## config.mk

```make
export PLATFORM = ihp-sg13g2
export DESIGN_NAME = debug_dump_sequencer
export DESIGN_NICKNAME = d
export VERILOG_FILES = /design/src/rtl/mips_debug_pkg.sv /design/src/rtl/dump_word_shifter.sv /design/src/rtl/debug_dump_sequencer.sv
export SDC_FILE = /design/constraint.sdc
export NUM_CORES = 1
export LEC_CHECK = 0
export BUFFER_PORTS_ARGS = -buffer_cell sg13g2_buf_2
export CAP_MARGIN = 0
export CELL_PAD_IN_SITES_DETAIL_PLACEMENT = 1
export CELL_PAD_IN_SITES_GLOBAL_PLACEMENT = 2
export CORE_ASPECT_RATIO = 1.5
export CORE_MARGIN = 20
export CORE_UTILIZATION = 34
export DETAILED_ROUTE_END_ITERATION = 12
export GPL_ROUTABILITY_DRIVEN = 0
export MAX_ROUTING_LAYER = Metal4
export PLACE_DENSITY_LB_ADDON = 0.1
export SLEW_MARGIN = 40
export SYNTH_ARGS = -nofsm -noshare
export SYNTH_HDL_FRONTEND = slang
export SYNTH_SLANG_ARGS = --single-unit
```

## constraint.sdc

```tcl
create_clock -name i_clock -period 2.3 [get_ports i_clock]
set_input_delay 0.23 -clock i_clock [delete_from_list [all_inputs] [get_ports i_clock]]
set_output_delay 0.23 -clock i_clock [all_outputs]
set_load 0.1 [all_outputs]
```

## src/rtl/mips_debug_pkg.sv

```systemverilog
// mips_debug_pkg: shared state encoding, default sizes and phase offsets for the debug dump path.
package mips_debug_pkg;
    typedef enum logic [2:0] {IDLE, SEND, WAIT, FETCH, DONE} state_t;
    localparam int DEF_DATA_WIDTH      = 32;
    localparam int DEF_DATA_WIDTH_UART = 8;
    localparam int DEF_N_REGS          = 32;
    localparam int DEF_N_MEM           = 32;
    localparam int REG_BASE            = 1;
    localparam int MEM_BASE            = 1 + DEF_N_REGS;
    localparam int BYTES_PER_WORD      = DEF_DATA_WIDTH / DEF_DATA_WIDTH_UART;
    function automatic int bytes_per_word(input int dw, input int uw);
        return dw / uw;
    endfunction
endpackage

```

## src/rtl/dump_word_shifter.sv

```systemverilog
// dump_word_shifter: holds the word being sent, shifts out one UART byte at a time and counts bytes.
module dump_word_shifter
    import mips_debug_pkg::*;
#(
    parameter int DATA_WIDTH      = DEF_DATA_WIDTH,
    parameter int DATA_WIDTH_UART = DEF_DATA_WIDTH_UART
) (
    input  logic                       clk,
    input  logic                       rst,
    input  logic                       load,
    input  logic                       shift,
    input  logic [DATA_WIDTH-1:0]      word,
    output logic [DATA_WIDTH_UART-1:0] tx_byte,
    output logic                       last_byte
);
    localparam int BPW = bytes_per_word(DATA_WIDTH, DATA_WIDTH_UART);
    localparam int CW  = BPW > 1 ? $clog2(BPW) : 1;
    logic [DATA_WIDTH-1:0] sr;
    logic [CW-1:0]         cnt;
    always_ff @(posedge clk) begin
        if (rst) begin
            sr  <= '0;
            cnt <= '0;
        end else if (load) begin
            sr  <= word;
            cnt <= '0;
        end else if (shift) begin
            sr  <= sr >> DATA_WIDTH_UART;
            cnt <= cnt + 1'b1;
        end
    end
    assign tx_byte   = sr[DATA_WIDTH_UART-1:0];
    assign last_byte = cnt == CW'(BPW - 1);
endmodule

```

## src/rtl/debug_dump_sequencer.sv

```systemverilog
// debug_dump_sequencer: streams PC, register file and (with DEBUG_DUMP_MEM_EN) data memory to the debug UART, LSB first.
// Without DEBUG_DUMP_MEM_EN the dump stops after the last register and o_mem_addr is tied to 0.
module debug_dump_sequencer
    import mips_debug_pkg::*;
#(
    parameter int DATA_WIDTH      = DEF_DATA_WIDTH,
    parameter int DATA_WIDTH_UART = DEF_DATA_WIDTH_UART,
    parameter int N_REGS          = DEF_N_REGS,
    parameter int N_MEM           = DEF_N_MEM
) (
    input  logic                       i_clock,
    input  logic                       i_reset,
    input  logic                       i_start,
    input  logic [DATA_WIDTH-1:0]      i_pc,
    output logic [4:0]                 o_reg_addr,
    input  logic [DATA_WIDTH-1:0]      i_reg_data,
    output logic [4:0]                 o_mem_addr,
    input  logic [DATA_WIDTH-1:0]      i_mem_data,
    output logic                       o_tx_signal,
    output logic [DATA_WIDTH_UART-1:0] o_tx_byte,
    input  logic                       i_tx_done,
    output logic                       o_busy,
    output logic                       o_dump_done
);
    state_t     state;
    logic [6:0] word_idx;
    logic       last_byte;
`ifdef DEBUG_DUMP_MEM_EN
    localparam bit MEM_EN = 1'b1;
`else
    localparam bit MEM_EN = 1'b0;
`endif
    localparam int         N_WORDS  = 1 + N_REGS + (MEM_EN ? N_MEM : 0);
    localparam logic [6:0] REG_LO   = 7'(REG_BASE);
    localparam logic [6:0] MEM_LO   = 7'(REG_BASE + N_REGS);
    localparam logic [6:0] LAST_IDX = 7'(N_WORDS - 1);
    logic last_word;
    logic [DATA_WIDTH-1:0] fetched;
    assign last_word  = word_idx == LAST_IDX;
    assign o_reg_addr = (word_idx >= REG_LO && word_idx < MEM_LO) ? 5'(word_idx - REG_LO) : '0;
`ifdef DEBUG_DUMP_MEM_EN
    assign o_mem_addr = word_idx >= MEM_LO ? 5'(word_idx - MEM_LO) : '0;
    assign fetched    = word_idx >= MEM_LO ? i_mem_data : i_reg_data;
`else
    logic unused_mem;
    assign unused_mem = ^i_mem_data;
    assign o_mem_addr = '0;
    assign fetched    = i_reg_data;
`endif
    dump_word_shifter #(
        .DATA_WIDTH      (DATA_WIDTH),
        .DATA_WIDTH_UART (DATA_WIDTH_UART)
    ) u_shifter (
        .clk       (i_clock),
        .rst       (i_reset),
        .load      ((state == IDLE && i_start) || state == FETCH),
        .shift     (state == WAIT && i_tx_done && !last_byte),
        .word      (state == FETCH ? fetched : i_pc),
        .tx_byte   (o_tx_byte),
        .last_byte (last_byte)
    );
    always_ff @(posedge i_clock) begin
        if (i_reset) begin
            state       <= IDLE;
            word_idx    <= '0;
            o_tx_signal <= 1'b0;
            o_dump_done <= 1'b0;
            o_busy      <= 1'b0;
        end else begin
            o_tx_signal <= 1'b0;
            o_dump_done <= 1'b0;
            case (state)
                IDLE: if (i_start) begin
                    state       <= SEND;
                    word_idx    <= '0;
                    o_tx_signal <= 1'b1;
                    o_busy      <= 1'b1;
                end
                SEND: state <= WAIT;
                WAIT: if (i_tx_done) begin
                    if (!last_byte) begin
                        state       <= SEND;
                        o_tx_signal <= 1'b1;
                    end else if (last_word) begin
                        state       <= DONE;
                        o_dump_done <= 1'b1;
                    end else begin
                        state    <= FETCH;
                        word_idx <= word_idx + 1'b1;
                    end
                end
                FETCH: begin
                    state       <= SEND;
                    o_tx_signal <= 1'b1;
                end
                DONE: begin
                    state    <= IDLE;
                    word_idx <= '0;
                    o_busy   <= 1'b0;
                end
                default: state <= IDLE;
            endcase
        end
    end
endmodule
```

==> flow_summary.ini, run 1 <==
[floorplan]
core_um2 = 15000
fp.dieH_um = 193
nWellTaps = 0
start_util = 0.356
num_rows = 39
io-pin-count = 121
die_x_um = 142
dieArea_um2 = 27500

[timing]
hold_viol = 0
setup_tns_ns = 0
tightest_slew_ns = 0.394
finalCritPeriodShare = 0.687
max_freq_mhz = 633
setup_viol = 0
drv_fanout = 0
rsz0062_at_grt = no
period_minus_slack_ns = 1.58
fin_worst_skew_ns = 0.00363
setup_ws_ns = 0.720
max_slew_margin = 0.843
slew_violations = 0

[synthesis]
ys_warn_count = 1
ys_ff_latch = 47
synthDistinctLibCells = 36
avgSynthCellArea_um2 = 15.8
netlist_area_um2 = 5340
synth_cells = 339
ys_seq_area_frac = 0.431

[global_routing]
grt_pass1_vias = 2805
grt_max_degree = 9
grt_usage = 0.0914
grt_pass1_wl_mm = 19.7
grt_remaining_overflow = 0
antenna_found_initial = 0

[detailed_routing]
wl_metal2_mm = 7.72
antenna_left = 0
dr_wl_metal4_um = 241
drt-initial-drc-count = 122
viasPerCell = 5.57
wl_metal3_mm = 4.97
vias = 2634
routed_wl_mm = 12.9
wl_per_cell_um = 27.3
post-route-drc-count = 0
firstDrtPassIters = 4

[setup_path]
crit_buf_inv = 1
end_kind = output port
path_class = flop to output port
cp_cell_sequence = or4_1, o21ai_1, nand3b_1, a21oi_1, buf_2
critPathLaunchType = flop
critPathRequiredTime_ns = 2.07
cp_top_family = simple AND/OR/NAND/NOR gates
worst_path_max_delay_cell = or4_1
worstPathMaxFanout = 8
arrival_ns = 1.35
max_stage_delay_ns = 0.26

[power_and_ir_drop]
p_leak_nw = 516
powerDensity_nw_per_um2 = 307
ir_drop_mv = 1.72

[clock_tree]
clockBufferDepth = 2
cts_setup_buffers = 0
clock-sinks = 47
cts_buffers = 9
postCtsResizedCells = 0
cts_tree = built
path_clk_slew_ns = 0.03
cts_max_level = 3
cts-root-buf = buf_8
ctsHoldBuffers = 0
insertion_delay_ns = 0.18

[placed_design]
io_buffer_count = 83
pre_cts_ws_ns = 0.744
place_area_um2 = 6290
hpwl_mm = 10.6

[cells_and_area]
drive_above_1_share = 0.220
fin_nets = 574
final_area_um2 = 6510
layout_common_cells = buf_2 (84), dfrbpq_1 (47), tiehi (47), mux2_1 (33), buf_1 (33)
syn_to_final_growth_pct = 22.0
mostFrequentLayoutCell = buf_2
n_antenna_cell = 0

[hold_path]
hp-class = input port to flop

[status]
status = finished, final reports clean

[job]
drv_cap = 0
==> cell usage after synthesis <==
master / n / area share
dfrbpq_1: 47 / 0.43
nor2_2: 1 / 0.0020
nand2_1: 22 / 0.030
inv_1: 21 / 0.021
nand2b_1: 2 / 0.0034
nor3_1: 7 / 0.012
and2_1: 4 / 0.0068
xor2_1: 1 / 0.0027
a21oi_1: 32 / 0.054
xnor2_1: 1 / 0.0027
a221oi_1: 9 / 0.024
buf_4: 2 / 0.0054
a21o_1: 1 / 0.0024
nor4_1: 5 / 0.010
mux2_1: 33 / 0.11
a22oi_1: 22 / 0.045
tielo: 1 / 0.0014
a21oi_2: 8 / 0.022
nand4_1: 3 / 0.0061
buf_16: 1 / 0.0085
buf_2: 7 / 0.012
and3_1: 1 / 0.0024
or2_1: 2 / 0.0034
or4_1: 2 / 0.0054
and4_1: 1 / 0.0027
buf_8: 2 / 0.0088
o21ai_1: 10 / 0.017
nor3_2: 1 / 0.0031
or3_1: 2 / 0.0048
buf_1: 31 / 0.042
nand3b_1: 5 / 0.012
nand3_1: 29 / 0.049
nand2b_2: 1 / 0.0027
nor2b_1: 3 / 0.0051
nor2_1: 18 / 0.024
tiehi: 1 / 0.0014
==> metal layers <==
| metal | vias to the layer above | track usage | part of all wire |
|---|---|---|---|
| Metal4 | 0 | 0 | 0.019 |
| Metal2 | 1147 | 0.187 | 0.60 |
| Metal3 | 41 | 0.0879 | 0.38 |
| Metal1 | 1446 | - | - |
| Metal5 | - | - | 0 |
==> logic make-up (layout without fill, tap and decap cells) <==
family	after synthesis	after routing	share of synthesized area
DFF	47	47	0.431
other	2	52	0.00272
AOI/OAI and AO/OA	82	82	0.165
xor gates and xnor gates	2	2	0.00544
muxes	33	33	0.112
and+or+nand+nor	109	109	0.186
buffers and inverters	64	148	0.0982
==> power breakdown <==
group	switching (mW)	internal, mW	total, mW
clock	0.214	0.289	0.504
sequential	0.0180	1.18	1.19
combinational	0.193	0.109	0.301
total	0.425	1.57	2.00
==> worst paths after layout <==
kind	from	to	slack, ns	depth (start not counted)
worst max register to register	state[2]	u_shifter.sr[20]	0.78	7
worst min-delay path	i_pc[8]	u_shifter.sr[8]	0.24	3
worst max-delay path	word_idx[2]	o_reg_addr[1]	0.72	5
worst min register to register	o_busy	o_busy	0.29	2
==> state kept, by name (all words and copies together), names as in the netlist <==
register       count
u_shifter.cnt      2
word_idx           7
o_dump_done        1
u_shifter.sr      32
state              3
o_tx_signal        1
o_busy             1
==> metrics by stage <==
stage | hold WS (ns) | power, mW | utilization | std cells
6_report | 0.238 | 2.00 | 0.434 | 473
5_1_grt | 0.223 | 2.08 | 0.434 | 473
4_1_cts | 0.227 | 2.01 | 0.434 | 473
3_5_place_dp | 0.284 | 1.51 | 0.420 | 463
3_3_place_gp | 0.278 | 1.50 | 0.420 | 463
2_1_floorplan | 0.278 | 1.42 | - | 389
==> final cells by class <==
| cell class | count | area [um^2] |
|---|---|---|
| fillers | 1096 | 8490 |
| inverters | 21 | 114 |
| flip-flops and latches | 47 | 2300 |
| multi-input cells | 226 | 2500 |
| clock inverters | 1 | 5.44 |
| clock buffers | 9 | 212 |
| tie cells | 52 | 377 |
| repair buffers | 117 | 1000 |
==> tightest hold or removal path, cell delays in order <==
cell      delay [ns]
buf_2           0.06
nand2_1         0.03
a221oi_1        0.05
No activity file was read; power rests on OpenSTA's default activity.
==> inputs of run 2 (changes only) <==
--- a/config.mk
+++ b/config.mk
@@ -5,13 +5,14 @@
 export SDC_FILE = /design/constraint.sdc
 export NUM_CORES = 1
 export LEC_CHECK = 0
+export ABC_AREA = 1
 export BUFFER_PORTS_ARGS = -buffer_cell sg13g2_buf_2
 export CAP_MARGIN = 0
 export CELL_PAD_IN_SITES_DETAIL_PLACEMENT = 1
 export CELL_PAD_IN_SITES_GLOBAL_PLACEMENT = 2
 export CORE_ASPECT_RATIO = 1.5
 export CORE_MARGIN = 20
-export CORE_UTILIZATION = 34
+export CORE_UTILIZATION = 30
 export DETAILED_ROUTE_END_ITERATION = 12
 export GPL_ROUTABILITY_DRIVEN = 0
 export MAX_ROUTING_LAYER = Metal4
==> constraint.sdc (replaced) <==
create_clock -name i_clock -period 1.53 [get_ports i_clock]
set_input_delay 0.153 -clock i_clock [delete_from_list [all_inputs] [get_ports i_clock]]
set_output_delay 0.153 -clock i_clock [all_outputs]
set_load 0.1 [all_outputs]
==> flow_summary.ini, run 2 <==
[placed_design]
io_buffer_count = 83
hpwl_mm = 10.4

[synthesis]
synthDistinctLibCells = 27
avgSynthCellArea_um2 = 13.6
ys_seq_area_frac = 0.438
ys_warn_count = 1
ys_ff_latch = 47
synth_cells = 387
synth_common_cells = nand2_1 (65), a21oi_1 (47), dfrbpq_1 (47)
synth_top_area_share = 0.438
synth_top_flop_cell = dfrbpq_1
synthTopCellsByArea = dfrbpq_1 (44%), nand2_1 (9.0%), a21oi_1 (8.1%)
synth_top_area_cell = dfrbpq_1
netlist_area_um2 = 5260
yosysMostFrequentCell = nand2_1

[status]
status = finished, final reports clean

[detailed_routing]
viasPerCell = 5.05
wl_per_cell_um = 23.5
antenna_left = 0
drt-initial-drc-count = 111
post-route-drc-count = 0
vias = 2694
routed_wl_mm = 12.5
firstDrtPassIters = 4

[clock_tree]
cts-root-buf = buf_8
clockBufferDepth = 2
cts_max_level = 3
insertion_delay_ns = 0.18
ctsHoldBuffers = 0
path_clk_slew_ns = 0.03
clock-sinks = 47
cts_tree = built
cts_buffers = 9

[floorplan]
start_util = 0.308
num_rows = 42
core_um2 = 17100
die_x_um = 148
io-pin-count = 121
dieArea_um2 = 30000
fp.dieH_um = 202
nWellTaps = 0

[global_routing]
metal2_usage = 0.164
antenna_found_initial = 0
use_metal4 = 0
grt_remaining_overflow = 0
grt_pass1_wl_mm = 19.6
use_metal3 = 0.0819
grt_pass1_vias = 2991
grt.busiest_layer = Metal2
grt_max_degree = 9
grt_usage = 0.0820

[timing]
hold_viol = 0
tightest_slew_ns = 0.318
slew_violations = 0
max_freq_mhz = 707
max_slew_margin = 0.873
setup_tns_ns = 0
period_minus_slack_ns = 1.42
finalCritPeriodShare = 0.925
setup_viol = 0
drv_fanout = 0
fin_worst_skew_ns = 0.00155
rsz0062_at_grt = no

[setup_path]
critPathRequiredTime_ns = 1.38
critPathLaunchType = flop
end_kind = output port
path_class = flop to output port
arrival_ns = 1.26
worstPathMaxFanout = 6

[job]
drv_cap = 0

[cells_and_area]
reg_top3 = u_shifter.sr x32, word_idx x7, state x3
n_antenna_cell = 0
fin_nets = 634
mostFrequentLayoutCell = buf_2
syn_to_final_growth_pct = 24.0
layout_common_cells = buf_2 (84), nand2_1 (65), dfrbpq_1 (47), tiehi (47), a21oi_1 (46)
top_register = u_shifter.sr
postLayoutCoreUtil = 0.382
drive_above_1_share = 0.210
largest_reg_flops = 32

[power_and_ir_drop]
swShare = 0.294
p_leak_nw = 636
power.total_mw = 3.65
clkPwrFrac = 0.205
pwr-share-comb = 0.273
seq_power_share = 0.522
switchingPower_mw = 1.07
power.internal_mw = 2.57
powerDensity_nw_per_um2 = 559
ir_drop_mv = 13.5

[hold_path]
hp-class = input port to flop
==> run 2: cell types whose count changed after synthesis, sizes merged, moves of 5 or more <==
cell    delta
a21oi      +7
a221oi     -8
a22oi      -8
buf        -9
inv       +13
mux2      -30
nand2     +47
nand2b     +8
nand3     -17
nand3b     -5
nor2      +19
nor2b     +16
o21ai     +27
==> run 2: power by group through the flow <==
stage | clock, mW | sequential [mW] | combinational (mW)
floorplan | 0 | 1.92 | 0.759
global placement | 0 | 1.92 | 0.991
detailed placement | 0 | 1.92 | 1.00
CTS | 0.772 | 1.91 | 1.00
global route | 0.813 | 1.91 | 1.10
finish | 0.746 | 1.90 | 0.996
==> run 2: cell type report <==
| type | instances | area (um^2) |
|---|---|---|
| Multi-Input combinational cell | 270 | 2380 |
| Clock buffer | 9 | 212 |
| Timing Repair Buffer | 120 | 1050 |
| Fill cell | 1310 | 10500 |
| Tie cell | 52 | 377 |
| Sequential cell | 47 | 2300 |
| Inverter | 34 | 196 |
| Clock inverter | 1 | 5.44 |
==> run 2: path summary, 6_finish.rpt <==
check / cells past startpoint / from / to / slack [ns]
worst max-delay path: 6 / word_idx[0] / o_reg_addr[2] / 0.11
worst min-delay path: 3 / i_tx_done / o_dump_done / 0.17
worst max register to register: 7 / state[2] / u_shifter.sr[20] / 0.24
worst min register to register: 2 / word_idx[2] / word_idx[2] / 0.30
==> run 2: kinds of logic after synthesis <==
family / synth area share
and+or+nand+nor: 0.265
AOI/OAI and AO/OA: 0.176
buffers and inverters: 0.108
DFF: 0.438
muxes: 0.0103
other: 0.00276
==> run 2: metrics by stage <==
stage	cell area [um^2]	worst slack, ns	instances	hold slack (ns)
final	6520	0.115	533	0.174
after global routing	6520	0.00867	533	0.175
after CTS	6480	0.0210	531	0.165
after detailed placement	6260	0.155	521	0.294
after global placement	6260	0.159	521	0.281
after floorplan	5620	0.0103	437	0.260
==> run 2: what timing repair did <==
item	in CTS	in global routing
gates resized for setup	0	2
endpoints found under the setup margin	0	9
setup buffers	0	2
==> run 2: worst max-delay path, cell delays in order (launching register included) <==
cell,delay [ns]
dfrbpq_1,0.22
nor2_2,0.11
nand4_1,0.17
nor2_2,0.16
a21oi_2,0.09
a21oi_1,0.09
buf_2,0.23
==> run 2: layer usage <==
metal | up-vias | wire length [um]
Metal1 | 1539 | -
Metal2 | 1139 | 7560
Metal3 | 16 | 4900
Metal4 | 0 | 86
Metal5 | - | 0
==> inputs of run 3 (changes only) <==
--- a/config.mk
+++ b/config.mk
@@ -17,6 +17,8 @@
 export GPL_ROUTABILITY_DRIVEN = 0
 export MAX_ROUTING_LAYER = Metal4
 export PLACE_DENSITY_LB_ADDON = 0.1
+export RECOVER_POWER = 25
+export SETUP_SLACK_MARGIN = 0.15
 export SLEW_MARGIN = 40
 export SYNTH_ARGS = -nofsm -noshare
 export SYNTH_HDL_FRONTEND = slang
==> flow_summary.ini, run 3 (synthesis gave the netlist of run 2 again) <==
[status]
status = finished, final reports clean

[power_and_ir_drop]
switchingPower_mw = 1.09
powerDensity_nw_per_um2 = 561
clkPwrFrac = 0.200
power.internal_mw = 2.65
ir_drop_mv = 13.4
p_leak_nw = 628
swShare = 0.292
pwr-share-comb = 0.291
seq_power_share = 0.508

[setup_path]
rr_worst_depth = 10
critPathLaunchType = flop
cp-startpoint = word_idx[0]
worstPathMaxFanout = 6
end_kind = output port
r2r_start = word_idx[0]
arrival_ns = 1.20
rrSetupSlack_ns = 0.23
critPathRequiredTime_ns = 1.38
path_class = flop to output port
critPathCapture = o_reg_addr[4]
r2r-end = word_idx[0]

[clock_tree]
cts_max_level = 3
ctsHoldBuffers = 0
cts-root-buf = buf_8
cts_buffers = 9
clock-sinks = 47
path_clk_slew_ns = 0.03
clockBufferDepth = 2
insertion_delay_ns = 0.18
cts_tree = built

[cells_and_area]
top_register = u_shifter.sr
final_area_um2 = 6680
n_antenna_cell = 0
fin_nets = 649
largest_reg_flops = 32
drive_above_1_share = 0.192
layoutNonFillerInstCount = 548
mostFrequentLayoutCell = buf_2
reg_top3 = u_shifter.sr x32, word_idx x7, state x3
syn_to_final_growth_pct = 26.9
layout_common_cells = buf_2 (71), nand2_1 (65), buf_1 (57), tiehi (47)

[placed_design]
place_area_um2 = 6260
dpl.cell_count = 521
pre_cts_ws_ns = 0.155
io_buffer_count = 83
hpwl_mm = 10.4

[timing]
setup_viol = 0
fin_worst_skew_ns = 0.00233
max_slew_margin = 0.823
tightest_slew_ns = 0.443
period_minus_slack_ns = 1.35
drv_fanout = 0
hold_viol = 0
setup_tns_ns = 0
slew_violations = 0
max_freq_mhz = 739
whs_ns = 0.220
rsz0062_at_grt = yes
setup_ws_ns = 0.177
finalCritPeriodShare = 0.884

[floorplan]
fp.dieH_um = 202
dieArea_um2 = 30000
num_rows = 42
start_util = 0.308
nWellTaps = 0
die_x_um = 148
io-pin-count = 121
core_um2 = 17100

[global_routing]
grt_pass1_vias = 3001
grt_usage = 0.0822
grt_max_degree = 9
grt_pass1_wl_mm = 19.7
antenna_found_initial = 0
grt_remaining_overflow = 0

[detailed_routing]
viasPerCell = 5.01
dr_wl_metal4_um = 118
wl_metal3_mm = 4.89
wl_per_cell_um = 23.1
drt-initial-drc-count = 100
wl_metal2_mm = 7.67
vias = 2748
routed_wl_mm = 12.7
post-route-drc-count = 0
antenna_left = 0
firstDrtPassIters = 4

[hold_path]
hp-class = input port to flop
min_from = i_start

[job]
drv_cap = 0
## run 3: worst min-delay path by stage
stage                        to  slack (ns)  cells after the start
6_report                 o_busy        0.22                      3
5_1_grt                  o_busy        0.22                      3
4_1_cts             o_dump_done        0.17                      3
3_5_place_dp        word_idx[3]        0.29                      2
3_3_place_gp   u_shifter.cnt[1]        0.28                      2
2_1_floorplan       o_dump_done        0.26                      2
## run 3: final cells by class
| class | count | area (um^2) |
|---|---|---|
| inverters | 34 | 198 |
| fillers | 1304 | 10400 |
| multi-input cells | 270 | 2370 |
| clock inverters | 1 | 5.44 |
| tie cells | 52 | 377 |
| flip-flops and latches | 47 | 2310 |
| repair buffers | 135 | 1200 |
| clock buffers | 9 | 212 |
## run 3: what timing repair did
action,4_1_cts,5_1_grt
gates resized for setup,6,12
pin swaps,2,6
cloned,0,0
setup buffers,4,13
setup endpoints to repair,6,26
## run 3: metrics by stage
step	utilization	power [mW]
4_1_cts	0.384	3.71
6_report	0.391	3.74
3_5_place_dp	0.367	2.92
3_3_place_gp	0.367	2.91
5_1_grt	0.391	3.93
2_1_floorplan	-	2.68
## run 3: power by group through the flow
stage / clock network (mW) / logic [mW] / registers [mW]
after global placement: 0 / 0.991 / 1.92
final: 0.750 / 1.09 / 1.90
after floorplan: 0 / 0.759 / 1.92
after CTS: 0.772 / 1.04 / 1.91
after global routing: 0.813 / 1.20 / 1.91
after detailed placement: 0 / 1.00 / 1.92
## run 3: worst max-delay path: stages (launching register included)
cell and delay [ns]:
dfrbpq_2 0.20, nor2_1 0.13, nand4_1 0.18, nor2_1 0.13
a21oi_2 0.09, a21oi_1 0.10, buf_4 0.18
## run 3: layer usage
| layer | GRT usage | share of wire |
|---|---|---|
| Metal5 | - | 0 |
| Metal4 | 0 | 0.0093 |
| Metal2 | 0.165 | 0.60 |
| Metal3 | 0.0817 | 0.39 |
